===== src/rtl/ddr3_app_tester.sv =====
`default_nettype none
// ============================================================================
// Module   : ddr3_app_tester
// Brief    : Writes a seeded pattern through a DDR3 controller app port,
//            reads it back and reports mismatches and read timeouts.
// Revision : 1.0
// ============================================================================
module ddr3_app_tester #(
    parameter int          C_ADDR_WIDTH = 28,
    parameter int          C_DATA_WIDTH = 64,
    parameter int          C_NUM_WORDS  = 16,
    parameter int          C_ADDR_STEP  = 8,
    parameter logic [31:0] C_SEED       = 32'hA5A5_0000,
    parameter int          C_TIMEOUT    = 4096
) (
    input  logic                    sys_clk,
    input  logic                    sys_rst_n,
    input  logic                    init_calib_complete,
    input  logic                    start,
    output logic [C_ADDR_WIDTH-1:0] app_addr,
    output logic [2:0]              app_cmd,
    output logic                    app_en,
    input  logic                    app_rdy,
    output logic [C_DATA_WIDTH-1:0] app_wdf_data,
    output logic                    app_wdf_wren,
    output logic                    app_wdf_end,
    input  logic                    app_wdf_rdy,
    input  logic [C_DATA_WIDTH-1:0] app_rd_data,
    input  logic                    app_rd_data_valid,
    output logic                    busy,
    output logic                    done,
    output logic                    pass,
    output logic [15:0]             err_cnt,
    output logic                    timeout
);

    typedef enum logic [2:0] {
        ST_IDLE    = 3'd0,
        ST_WRITE   = 3'd1,
        ST_READ    = 3'd2,
        ST_RD_WAIT = 3'd3,
        ST_DONE    = 3'd4
    } state_t;

    localparam int unsigned             C_LANES    = C_DATA_WIDTH / 32;
    localparam logic [16:0]             C_N        = 17'(C_NUM_WORDS);
    localparam logic [C_ADDR_WIDTH-1:0] C_STEP     = C_ADDR_WIDTH'(C_ADDR_STEP);
    localparam int unsigned             C_TMO_W    = $clog2(C_TIMEOUT + 1);
    localparam logic [C_TMO_W-1:0]      C_TMO_LAST = C_TMO_W'(C_TIMEOUT - 1);
    localparam logic [2:0]              C_CMD_WR   = 3'b000;
    localparam logic [2:0]              C_CMD_RD   = 3'b001;

    function automatic logic [C_DATA_WIDTH-1:0] pattern(input logic [16:0] idx);
        logic [31:0] w;
        w = C_SEED + {15'd0, idx};
        return {C_LANES{w}};
    endfunction

    state_t                    state_q, state_d;
    logic [16:0]               cmd_idx_q, cmd_idx_d;
    logic [16:0]               wdf_idx_q, wdf_idx_d;
    logic [16:0]               rd_idx_q, rd_idx_d;
    logic [C_TMO_W-1:0]        tmo_cnt_q, tmo_cnt_d;
    logic [15:0]               err_cnt_q, err_cnt_d;
    logic                      timeout_q, timeout_d;
    logic                      app_en_q, app_en_d;
    logic                      app_wdf_wren_q, app_wdf_wren_d;
    logic [C_ADDR_WIDTH-1:0]   app_addr_q, app_addr_d;
    logic [2:0]                app_cmd_q, app_cmd_d;
    logic [C_DATA_WIDTH-1:0]   app_wdf_data_q, app_wdf_data_d;

    logic cmd_hs, wdf_hs, rd_beat;

    assign cmd_hs  = app_en_q && app_rdy;
    assign wdf_hs  = app_wdf_wren_q && app_wdf_rdy;
    // Beats only count while a read pass is active and still expecting data
    assign rd_beat = app_rd_data_valid && (rd_idx_q < C_N) &&
                     ((state_q == ST_READ) || (state_q == ST_RD_WAIT));

    always_comb begin
        state_d        = state_q;
        cmd_idx_d      = cmd_idx_q;
        wdf_idx_d      = wdf_idx_q;
        rd_idx_d       = rd_idx_q;
        tmo_cnt_d      = tmo_cnt_q;
        err_cnt_d      = err_cnt_q;
        timeout_d      = timeout_q;
        app_en_d       = app_en_q;
        app_wdf_wren_d = app_wdf_wren_q;
        app_addr_d     = app_addr_q;
        app_cmd_d      = app_cmd_q;
        app_wdf_data_d = app_wdf_data_q;

        if (cmd_hs) begin
            cmd_idx_d  = cmd_idx_q + 17'd1;
            app_addr_d = app_addr_q + C_STEP;
            app_en_d   = (cmd_idx_q + 17'd1) < C_N;
        end
        if (wdf_hs) begin
            wdf_idx_d      = wdf_idx_q + 17'd1;
            app_wdf_data_d = pattern(wdf_idx_q + 17'd1);
            app_wdf_wren_d = (wdf_idx_q + 17'd1) < C_N;
        end
        if (rd_beat) begin
            rd_idx_d = rd_idx_q + 17'd1;
            if ((app_rd_data != pattern(rd_idx_q)) && (err_cnt_q != 16'hFFFF)) begin
                err_cnt_d = err_cnt_q + 16'd1;
            end
        end

        case (state_q)
            ST_IDLE, ST_DONE: begin
                if (start && init_calib_complete) begin
                    state_d        = ST_WRITE;
                    cmd_idx_d      = 17'd0;
                    wdf_idx_d      = 17'd0;
                    rd_idx_d       = 17'd0;
                    tmo_cnt_d      = '0;
                    err_cnt_d      = 16'd0;
                    timeout_d      = 1'b0;
                    app_en_d       = 1'b1;
                    app_cmd_d      = C_CMD_WR;
                    app_addr_d     = '0;
                    app_wdf_wren_d = 1'b1;
                    app_wdf_data_d = pattern(17'd0);
                end
            end
            ST_WRITE: begin
                if ((cmd_idx_q == C_N) && (wdf_idx_q == C_N)) begin
                    state_d    = ST_READ;
                    cmd_idx_d  = 17'd0;
                    app_en_d   = 1'b1;
                    app_cmd_d  = C_CMD_RD;
                    app_addr_d = '0;
                end
            end
            ST_READ: begin
                if (cmd_idx_q == C_N) begin
                    state_d   = ST_RD_WAIT;
                    tmo_cnt_d = '0;
                end
            end
            ST_RD_WAIT: begin
                if (rd_idx_q == C_N) begin
                    state_d = ST_DONE;
                end else if (rd_beat) begin
                    tmo_cnt_d = '0;
                end else if (tmo_cnt_q == C_TMO_LAST) begin
                    timeout_d = 1'b1;
                    state_d   = ST_DONE;
                end else begin
                    tmo_cnt_d = tmo_cnt_q + 1'b1;
                end
            end
            default: state_d = ST_IDLE;
        endcase
    end

    always_ff @(posedge sys_clk) begin
        if (!sys_rst_n) begin
            state_q        <= ST_IDLE;
            cmd_idx_q      <= '0;
            wdf_idx_q      <= '0;
            rd_idx_q       <= '0;
            tmo_cnt_q      <= '0;
            err_cnt_q      <= '0;
            timeout_q      <= 1'b0;
            app_en_q       <= 1'b0;
            app_wdf_wren_q <= 1'b0;
            app_addr_q     <= '0;
            app_cmd_q      <= '0;
            app_wdf_data_q <= '0;
        end else begin
            state_q        <= state_d;
            cmd_idx_q      <= cmd_idx_d;
            wdf_idx_q      <= wdf_idx_d;
            rd_idx_q       <= rd_idx_d;
            tmo_cnt_q      <= tmo_cnt_d;
            err_cnt_q      <= err_cnt_d;
            timeout_q      <= timeout_d;
            app_en_q       <= app_en_d;
            app_wdf_wren_q <= app_wdf_wren_d;
            app_addr_q     <= app_addr_d;
            app_cmd_q      <= app_cmd_d;
            app_wdf_data_q <= app_wdf_data_d;
        end
    end

    assign app_addr     = app_addr_q;
    assign app_cmd      = app_cmd_q;
    assign app_en       = app_en_q;
    assign app_wdf_data = app_wdf_data_q;
    assign app_wdf_wren = app_wdf_wren_q;
    assign app_wdf_end  = app_wdf_wren_q;
    assign busy         = (state_q == ST_WRITE) || (state_q == ST_READ) ||
                          (state_q == ST_RD_WAIT);
    assign done         = (state_q == ST_DONE);
    assign pass         = done && (err_cnt_q == 16'd0) && !timeout_q;
    assign err_cnt      = err_cnt_q;
    assign timeout      = timeout_q;

endmodule
`default_nettype wire


===== config.mk =====
export PLATFORM = ihp-sg13g2
export DESIGN_NAME = ddr3_app_tester
export DESIGN_NICKNAME = d
export VERILOG_FILES = /design/src/rtl/ddr3_app_tester.sv
export SDC_FILE = /design/constraint.sdc
export NUM_CORES = 1
export LEC_CHECK = 0
export BUFFER_PORTS_ARGS = -buffer_cell sg13g2_buf_2
export CORE_UTILIZATION = 35
export CTS_CLUSTER_SIZE = 6
export DETAILED_ROUTE_END_ITERATION = 12
export GPL_TIMING_DRIVEN = 0
export PLACE_DENSITY = 0.58
export SLEW_MARGIN = 30
export SYNTH_ARGS = -nofsm -noshare
export SYNTH_HDL_FRONTEND = slang
export SYNTH_SLANG_ARGS = --single-unit

===== constraint.sdc =====
create_clock -name sys_clk -period 2 [get_ports sys_clk]
set_clock_uncertainty 0.05 [all_clocks]
set_input_delay 0.2 -clock sys_clk [delete_from_list [all_inputs] [get_ports sys_clk]]
set_output_delay 0.2 -clock sys_clk [all_outputs]
set_load 0.005 [all_outputs]

==> metrics.md, run 1 <==
| Metric | Value |
|---|---|
| Fin nets | approximately 1,500 |
| CTS Root Cell | buf_8 |
| CTS tree | done |
| Flop pwr share | 0.550 |
| Min Tclk post-route | 1.80 ns |
| Clock power frac | 0.405 |
| Post-DP HPWL | about 27 mm |
| TritonCTS buffer count | just under 50 |
| Drc violations | 0 |
| Vias in the first global route | 8,073 |
| Final Power | between 8000 and 9000 uW |
| Comb pwr share | 0.046 |
| Sw Share | 0.165 |
| TritonCTS Sinks | about 180 |
| Final period utilization | 0.902 |
| Die area | between 0.06 and 0.07 sq mm |
| CP Data Arrival Time | between 1.5 and 2 ns |
| First-pass GRT wire length | 53.7 mm |
| Worst Path Required | roughly 2.2 ns |
| Count of final setup violators | 0 |
| Mapped Cells | 991 |
| CP max FO | 8 |
| GRT Overall Usage | 0.0725 |
| Status | finished with violations |
| Initial DRT Pass Iterations | 6 |
| Placed cell area | 0.0196 sq mm |
| Clock transition at path regs | approximately 0.030 ns |
| Top_reg_cell synth | dfrbpq_1 |
| Clk Latency, worst-skew pair | around 0.37 ns |
| Max Slew Vio Count | 0 |
| Failing checks | fanout limit |
| Least-Margin Pin Slew | 0.378 ns |
| Warnings from Yosys | 1 |
| Max Fclk | around 550 MHz |
| Ant. Diodes | 0 |
| Post-Route WL | 34.9 mm |
| Initial antenna violation count | 0 |
| Die Ht | approximately 250 microns |
| N_taps | 0 |
| Setup crit end kind | flip-flop |
| Row cnt | 56 |
| Internal | 7420 uW |
| Switching power total | 1470 uW |
| Startpoint types | flip-flop |
| Synth unique cells | 35 |
| Placement Setup Slack | -0.0760 ns |
| Worst min path class | input port to flip-flop |
| H-Tree Depth | 5 |
| Worst Setup Slack, final | between 0.15 and 0.2 ns |
| Die X | ~250 microns |
| Leak Pwr | between 1.5 and 2 uW |
| Mean post-synth cell area | approximately 17 sq um |
| Drt via density | 5.22 |
| RSZ-0062 raised after global routing | no |
| TNS Setup | 0 ns |
| WL per Instance | roughly 24 microns |
| Fin area | around 0.021 sq mm |
| Largest net degree at the start of global routing | 17 |
| Final GP Congestion | between 0.4 and 0.5 |
| Register area share after synthesis | 0.525 |
| Register bit total from synthesis | between 150 and 200 |
| Area grow syn2layout | 29.6% |
| Share of cells above drive strength 1 | 0.190 |
| Max-fanout violation count | 1 |
| Power per cell area | between 400 and 500 mW/mm^2 |
| Vias | approximately 7,600 |
| Initial DRC count | approximately 310 |
| Core ar. | 0.0457 sq mm |
| Num ports | 189 |
| Commonest cells after routing, fill and taps aside | 206 x buf_2, 176 x dfrbpq_1, 176 x tiehi |
| Slew headroom | 0.849 |
| Post-route ant nets | 0 |
| CP Class | flip-flop to flip-flop |
| Mapped cell area | around 0.016 sq mm |
| Max VDD drop | 9.13 mV |
| Leading cell type in the layout, fill and taps excluded | buf_2 |
| Initial core utilization | 0.359 |
| CTS max path bufs | 3 |
| # port buffers | ~180 |
| Overflow after GRT | 0 |
| Final hold vios | 0 |
| Max Cap Viol | 0 |
## sequential cells by signal, summed over array words and instances (netlist names)
register      flops
err_cnt          16
app_wdf_end       1
app_wdf_data     64
rd_idx_q         17
wdf_idx_q        17
cmd_idx_q        17
state_q           3
tmo_cnt_q        13
app_cmd           1
app_en            1
timeout           1
app_addr         25
## synth_stat cells (11+ instances only)
master | n | area, sq um
dfrbpq_1 | 176 | 8620
nor2_1 | 102 | 740
a21oi_1 | 82 | 744
inv_1 | 66 | 359
and2_1 | 59 | 535
o21ai_1 | 57 | 517
nand2_1 | 54 | 392
buf_1 | 50 | 363
xnor2_1 | 45 | 653
nand3_1 | 41 | 372
nand4_1 | 39 | 425
xor2_1 | 39 | 566
buf_2 | 21 | 191
nor4_1 | 21 | 229
nor3_1 | 18 | 163
and3_1 | 16 | 203
and4_1 | 15 | 218
or3_1 | 14 | 178
nor2b_1 | 11 | 99.8
## power by group through the flow
stage / clock (uW) / sequential [uW] / combinational (uW)
3_3_place_gp: 0 / 4930 / 382
4_1_cts: 3680 / 4880 / 409
3_5_place_dp: 0 / 4930 / 405
5_1_grt: 3840 / 4890 / 465
6_report: 3600 / 4880 / 406
2_1_floorplan: 0 / 4920 / 204
## logic make-up (layout without fill, tap and decap cells)
| kind of cell | after synthesis | in the layout | synth area share |
|---|---|---|---|
| buf+inv | 147 | 431 | 0.0655 |
| flops | 176 | 176 | 0.525 |
| other cells | 2 | 181 | 0.000883 |
| xor+xnor | 84 | 84 | 0.0742 |
| compound gates | 152 | 152 | 0.0869 |
| simple gates | 425 | 425 | 0.242 |
| mux | 5 | 5 | 0.00552 |
## repair_timing
item                                    in CTS  in global routing
endpoints found under the setup margin      16                 33
hold buffers                                 2                  0
pin swaps                                    0                  1
hold endpoints to repair                     2                  0
gates resized for setup                      1                  5
cloned                                       0                  0
setup buffers                                0                  2
## layer usage
metal   routed length [microns]  vias up  global-route usage
Metal2                    18600     3319               0.173
Metal1                        -     4199                   -
Metal3                    16000       79               0.122
Metal5                        0        -                   0
Metal4                      356        0                   0
## through the flow
step / util / hold WS [ns] / instances
2_1_floorplan: - / 0.213 / 1170
3_3_place_gp: 0.424 / 0.213 / 1352
3_5_place_dp: 0.429 / 0.216 / 1385
4_1_cts: 0.465 / 0.0365 / 1452
5_1_grt: 0.466 / 0.0557 / 1454
6_report: 0.466 / 0.0524 / 1454
## area by class of cell
class                      count  area, sq um
fill                        2806        24400
sequential                   176         8620
multi-input combinational    666         6750
timing repair buffer         219         1940
clock buffer                  49         1500
tie                          181         1310
buffer                        81          717
inverter                      66          359
clock inverter                16         87.1
## path summary, 6_finish.rpt
check / start / to / slack, ns / depth (start not counted)
max reg2reg: rd_idx_q[12] / err_cnt[5] / 0.20 / 9
max: rd_idx_q[12] / err_cnt[5] / 0.20 / 9
min reg2reg: app_wdf_data[57] / app_wdf_data[57] / 0.22 / 1
min: sys_rst_n / state_q[2] / 0.05 / 4
## worst max-delay path: stages (launching register included)
cell and delay [ns]:
dfrbpq_1 0.20, nor4_1 0.26, nand3_1 0.19, buf_4 0.13
nor3_2 0.13, buf_8 0.12, buf_1 0.16, nand4_1 0.19
or3_1 0.17, a21oi_1 0.07
(Power assumes the default switching activity.)
==> run 2, diff against run 1 <==
- CORE_MARGIN: unset -> 30
- PLACE_DENSITY: 0.58 -> 0.6
- clock period: 2 -> 1.5 ns (I/O delays scaled with it)
==> run 2 against run 1 <==
The run ends with fanout limit, setup timing unresolved. Clock power is 33% higher. Wire length is 11% higher. Final area is 5.6% higher. Global-route usage is 0.72 points lower. Sequential share of layout area is 2.0 points lower. Die area is 21% higher. Sequential power is 34% higher. Register-to-register slack worse by 0.29 ns. Core utilization is 1.7 points higher. Combinational power is 54% higher. Maximum frequency is 13% higher. Clock-buffer cell count stayed put. Largest power group unchanged. Highest routed layer unchanged.
==> metrics.md, run 2 (synthesized netlist as in run 1, its figures left out) <==
| Metric | Value |
|---|---|
| Drc violations | 0 (unchanged) |
| Die Ht | 277 microns (+9.9%) |
| Fin area | 0.0225 sq mm (+5.6%) |
| CTS max path bufs | 3 (unchanged) |
| Status | finished with violations |
| H-Tree Depth | 5 (unchanged) |
| Fillers | 2,772 (-1.2%) |
| Die area | 0.0765 sq mm (+21%) |
| Share of cells above drive strength 1 | 0.247 (+0.0575) |
| Initial DRT Pass Iterations | 4 (-2) |
| Max FFs per register | 64 (unchanged) |
| Area grow syn2layout | 36.8% |
| Max VDD drop | 6.66 mV (-27%) |
| Fin nets | 1,577 (+4.4%) |
| Drt via density | 5.25 (+0.43%) |
| CP Class | flip-flop to flip-flop |
| TritonCTS buffer count | 49 (unchanged) |
| Placed cells | 1,385 (unchanged) |
| Post-DP HPWL | 29.9 mm (+9.0%) |
| Initial core utilization | 0.353 (-0.00630) |
| Setup crit end kind | flip-flop |
| TritonCTS Sinks | 176 (unchanged) |
| Vias in the first global route | 8,260 (+2.3%) |
| Clock transition at path regs | 0.03 ns (about the same) |
| Leak Pwr | 1.63 uW (+0.28%) |
| Register-to-register setup slack | -0.1 ns (-0.29 ns) |
| CTS Root Cell | buf_8 |
| Post-route ant nets | 0 (unchanged) |
| # port buffers | 182 (unchanged) |
| Commonest cells after routing, fill and taps aside | 223 x buf_2, 176 x tiehi, 155 x dfrbpq_1 |
| Min Tclk post-route | 1.60 ns (-0.208 ns) |
| Final Power | 11,900 uW (+34%) |
| WL per Instance | 25.4 microns (+5.9%) |
| Die X | 277 microns (+9.9%) |
| Power per cell area | 531 mW/mm^2 (+27%) |
| Final core utilization | 0.483 (+0.0174) |
| Initial DRC count | 268 (-13%) |
| Post-Route WL | 38.7 mm (+11%) |
| Ant. Diodes | 0 (unchanged) |
| Worst min path class | input port to flip-flop |
| Vias | 7,976 (+5.0%) |
| Worst Path Required | 1.70 ns (-0.49 ns) |
| Placed cell area | 0.0196 sq mm (unchanged) |
| CP Data Arrival Time | 1.79 ns (-0.20 ns) |
| R2r startpoint | rd_idx_q[9] |
| Row cnt | 57 (+1.8%) |
| Sequential cell area | 0.00866 sq mm (+0.44%) |
| Final period utilization | 1.06 (+0.162) |
| Worst Reg-to-Reg Cells | 9 (unchanged) |
| R2r endpoint | err_cnt[3] |
| Overflow after GRT | 0 (unchanged) |
| Crit path launch | rd_idx_q[9] |
| Slew headroom | 0.891 (+0.0418) |
| CP max FO | 4 (-4) |
| Largest net degree at the start of global routing | 17 (unchanged) |
| Leading cell type in the layout, fill and taps excluded | buf_2 |
| Max-fanout violation count | 1 (unchanged) |
| Final GP Congestion | 0.593 (+20%) |
| Core ar. | 0.0465 sq mm (+1.8%) |
| N_taps | 0 (unchanged) |
| Clk Latency, worst-skew pair | 0.37 ns (about the same) |
| Worst Setup EP | err_cnt[3] |
| Count of final setup violators | 30 (+30) |
| Initial antenna violation count | 0 (unchanged) |
| Max Fclk | 627 MHz (+13%) |
| CTS tree | done |
| Failing checks | fanout limit, setup timing |
| Worst Setup Slack, final | -0.0961 ns (-0.292 ns) |
| Num ports | 189 (unchanged) |
| First-pass GRT wire length | 57.4 mm (+6.9%) |
| GRT Overall Usage | 0.0653 (-0.00723) |
| Max Slew Vio Count | 0 (unchanged) |
| Footprint of the multi-input gates | 0.00699 sq mm (+3.6%) |
| Least-Margin Pin Slew | 0.273 ns (-0.105 ns) |
| Startpoint types | flip-flop |
| Max Cap Viol | 0 (unchanged) |
| RSZ-0062 raised after global routing | yes |
| Final hold vios | 0 (unchanged) |
| Final non-filler cell total | 1,520 (+4.5%) |
-- run 2: changes by cell type in the layout (fill, tap and decap cells not counted), sizes merged --
cell / previous run / this run
dlygate4sd3: 2 / 1
buf: 347 / 414
-- run 2: what timing repair did --
action / in CTS / in global routing
pin swaps: 33 / 50
setup endpoints to repair: 143 / 119
hold buffers: 1 / 0
setup buffers: 46 / 35
resized for setup: 79 / 64
hold endpoints to repair: 1 / 0
-- run 2: area by class of cell --
class	count	area share
sequential	176	0.385
clock buffer	49	0.0669
clock inverter	16	0.00387
tie	181	0.0584
multi-input combinational	666	0.311
inverter	66	0.0160
timing repair buffer	296	0.127
buffer	70	0.0316
-- run 2: critical path: stages, from the launching register on --
cell and delay (ns):
dfrbpq_2 0.20, nor4_2 0.18, nand3_1 0.16, buf_4 0.12, nor3_2 0.15, buf_2 0.15
buf_1 0.08, nand4_1 0.13, or3_1 0.19, a21oi_2 0.06
-- run 2: metrics by stage --
step | hold WS [ns] | setup slack, ns | TNS (ns)
after global placement | 0.213 | -0.274 | -17.47
after detailed placement | 0.214 | -0.534 | -35.35
after floorplan | 0.213 | 0.0426 | 0
final | 0.0203 | -0.0961 | -1.51
after CTS | 0.0204 | -0.0712 | -0.467
after global routing | 0.0516 | -0.206 | -5.54
-- run 2: where the power goes --
part,switching (uW),total (uW),internal [uW]
sequential,34.5,6520,6480
combinational,356,627,271
clock,1590,4790,3200
-- run 2: metal layers --
| layer | GRT usage | share of wire | wire (microns) |
|---|---|---|---|
| Metal5 | 0 | 0 | 0 |
| Metal4 | 0.000336 | 0.016 | 602 |
| Metal3 | 0.112 | 0.48 | 18500 |
| Metal2 | 0.152 | 0.51 | 19500 |
-- run 2: how the worst min path moves through the flow --
stage,from,slack (ns),depth (start not counted),to
after floorplan,app_wdf_data[19],0.21,1,app_wdf_data[19]
after global placement,app_wdf_data[30],0.21,1,app_wdf_data[30]
after detailed placement,app_wdf_data[20],0.21,1,app_wdf_data[20]
after CTS,sys_rst_n,0.02,3,tmo_cnt_q[11]
after global routing,sys_rst_n,0.05,3,tmo_cnt_q[11]
final,sys_rst_n,0.02,3,tmo_cnt_q[11]
==> run 3, diff against run 2 <==
- CELL_PAD_IN_SITES_DETAIL_PLACEMENT: unset -> 0
- CELL_PAD_IN_SITES_GLOBAL_PLACEMENT: unset -> 1
- PLACE_DENSITY: 0.6 -> 0.72
- REMOVE_ABC_BUFFERS: unset -> 1
- SLEW_MARGIN: 30 -> unset
==> run 3 against run 2 <==
The flow still finishes with violations (fanout limit, setup timing). Global-route usage fell by 0.16 points. Power fell by 0.46%. Die area did not move. Highest routed layer unchanged.
==> metrics.md, run 3 (synthesized netlist as in run 1, its figures left out) <==
| Metric | Value |
|---|---|
| Status | finished with violations |
| Failing checks | fanout limit, setup timing |
| Max FFs per register | 64 (unchanged) |
| Commonest cells after routing, fill and taps aside | 213 x buf_2, 176 x tiehi, 142 x dfrbpq_1 |
| Startpoint types | flip-flop |
| TritonCTS Sinks | 176 (unchanged) |
| Vias in the first global route | 8,046 (-2.6%) |
| Leading cell type in the layout, fill and taps excluded | buf_2 |
| Min Tclk post-route | 1.51 ns (-0.0886 ns) |
| CTS Root Cell | buf_8 |
| CP Cell Sequence | and4_1 > nand3_1 > buf_4 > buf_1 > or2_1 > buf_2 > and4_1 > buf_2 > a21oi_2 > nand2b_1 |
| GRT Overall Usage | 0.0637 (-0.00161) |
| Setup crit end kind | flip-flop |
| Register-to-register setup slack | -0.008 ns (+0.09 ns) |
| Slowest CP cell | dfrbpq_1 |
| Post-route ant nets | 0 (unchanged) |
| Comb pwr share | 0.049 (-0.004) |
| H-Tree Depth | 5 (unchanged) |
| Critical Path Max Stage Delay | 0.24 ns (+0.04 ns) |
| Clock transition at path regs | 0.03 ns (about the same) |
| Placement Setup Slack | -0.664 ns (-0.130 ns) |
| # port buffers | 183 (+0.55%) |
| R2r startpoint | err_cnt[3] |
| Area grow syn2layout | 34.0% |
| Final hold vios | 0 (unchanged) |
| Num ports | 189 (unchanged) |
| Leak Pwr | 1.66 uW (+1.8%) |
| Least-Margin Pin Slew | 0.243 ns (-0.0305 ns) |
| Die X | 277 microns (unchanged) |
| WHS Endpoint | app_wdf_data[50] |
| Max Slew Vio Count | 0 (unchanged) |
| CP max FO | 8 (+4) |
| Drc violations | 0 (unchanged) |
| Internal | 9930 uW (-0.21%) |
| CP Class | flip-flop to flip-flop |
| Worst Reg-to-Reg Cells | 10 (+1) |
| Core ar. | 0.0465 sq mm (unchanged) |
| Drt via density | 5.24 (-0.12%) |
| R2r endpoint | err_cnt[7] |
| Worst Path Required | 1.70 ns (about the same) |
| CP Data Arrival Time | 1.71 ns (-0.08 ns) |
| Flop pwr share | 0.549 (+0.003) |
| Post-Route WL | 37.6 mm (-2.8%) |
| Row cnt | 57 (unchanged) |
| Max VDD drop | 13.7 mV (+110%) |
| Critical path's top delay family | simple AND/OR/NAND/NOR gates |
| RSZ-0062 raised after global routing | yes |
| WL per Instance | 25.5 microns (+0.22%) |
| CTS max path bufs | 3 (unchanged) |
| Max-fanout violation count | 1 (unchanged) |
| Post-DP HPWL | 28.6 mm (-4.4%) |
| Final Power | 11,900 uW (-0.46%) |
| Initial DRT Pass Iterations | 4 (unchanged) |
| TritonCTS buffer count | 49 (unchanged) |
| Clk Latency, worst-skew pair | 0.37 ns (about the same) |
| Worst path bufs/invs | 4 (+1) |
| Initial antenna violation count | 0 (unchanged) |
| Worst Setup Slack, final | -0.00755 ns (+0.0886 ns) |
| Clock power frac | 0.402 (about the same) |
| Max Cap Viol | 0 (unchanged) |
| First-pass GRT wire length | 56.3 mm (-2.0%) |
| Die area | 0.0765 sq mm (unchanged) |
| Power per cell area | 540 mW/mm^2 (+1.7%) |
| Fin nets | 1,531 (-2.9%) |
| Switching power total | 1950 uW (-1.7%) |
| Share of cells above drive strength 1 | 0.248 (+0.000936) |
| Initial DRC count | 372 (+39%) |
| CTS tree | done |
| Die Ht | 277 microns (unchanged) |
| Final core utilization | 0.473 (-0.0102) |
| Ant. Diodes | 0 (unchanged) |
| TNS Setup | -0.0134 ns (+1.50 ns) |
| Initial core utilization | 0.353 (unchanged) |
| Count of final setup violators | 2 (-93%) |
| Final GP Congestion | 0.550 (-7.3%) |
| Slew headroom | 0.903 (+0.0122) |
| N_taps | 0 (unchanged) |
| Sw Share | 0.164 (-0.00214) |
| Worst hold start | sys_rst_n |
| Overflow after GRT | 0 (unchanged) |
| Vias | 7,725 (-3.1%) |
| Final period utilization | 1.01 (-0.0590) |
| Worst hold slack | 0.0486 ns (+0.0283 ns) |
| Hold depth | 4 (+1) |
| Max Fclk | 663 MHz (+5.9%) |
| Worst min path class | input port to flip-flop |
| Largest net degree at the start of global routing | 17 (unchanged) |
[run 3: cell types whose count changed in the layout (fill, tap and decap cells not counted), moves of 2 or more]
cell / change
buf_1: -23
dfrbpq_1: -13
dfrbpq_2: +13
buf_2: -10
buf_8: -10
buf_4: -5
nor3_1: +4
nor3_2: -4
and4_1: -2
and4_2: +2
buf_16: +2
nand2_1: +2
nand2_2: -2
[run 3: what timing repair did]
item,CTS,global route
pin swaps,30,40
hold buffers,1,0
setup buffers,39,45
cloned,0,0
endpoints found under the setup margin,148,94
resized for setup,67,71
hold endpoints to repair,2,0
[run 3: how the worst max path moves through the flow]
stage,startpoint,endpoint,slack (ns),cells after the start
floorplan,sys_rst_n,app_addr[10],-0.49,4
global placement,sys_rst_n,app_addr[20],-2.38,5
detailed placement,sys_rst_n,app_wdf_data[43],-0.66,12
CTS,wdf_idx_q[15],app_addr[22],-0.009,8
global route,rd_idx_q[11],err_cnt[11],-0.12,9
finish,err_cnt[3],err_cnt[7],-0.008,10
[run 3: worst reg2reg max path, delay by kind of cell, from the launching register on]
kind / cells / stage delay (ns)
AOI/OAI and AO/OA: 1 / 0.07
and+or+nand+nor: 5 / 0.64
buffers and inverters: 4 / 0.39
DFF: 1 / 0.24
[run 3: cell type report]
type | instances | area [sq um]
repair buffers | 320 | 3090
clock inverters | 16 | 87.1
flip-flops and latches | 176 | 8680
tie cells | 181 | 1310
multi-input cells | 666 | 6970
inverters | 66 | 359
fillers | 2756 | 24500
clock buffers | 49 | 1500
[run 3: routing by layer]
layer	wire length, microns	global-route usage	vias up
Metal5	0	0	-
Metal1	-	-	4229
Metal4	315	0	0
Metal3	17300	0.106	61
Metal2	19900	0.153	3435
[run 3: power by group through the flow]
stage	sequential, uW	combinational, uW	clock [uW]
floorplan	6570	233	0
global placement	6580	475	0
detailed placement	6570	517	0
CTS	6520	542	4880
global route	6530	662	5110
finish	6520	584	4770
[run 3: stage by stage]
stage | instances | instance area (sq um)
5_1_grt | 1474 | 22000
3_3_place_gp | 1272 | 18700
3_5_place_dp | 1330 | 19100
2_1_floorplan | 1089 | 17000
6_report | 1474 | 22000
4_1_cts | 1433 | 21300
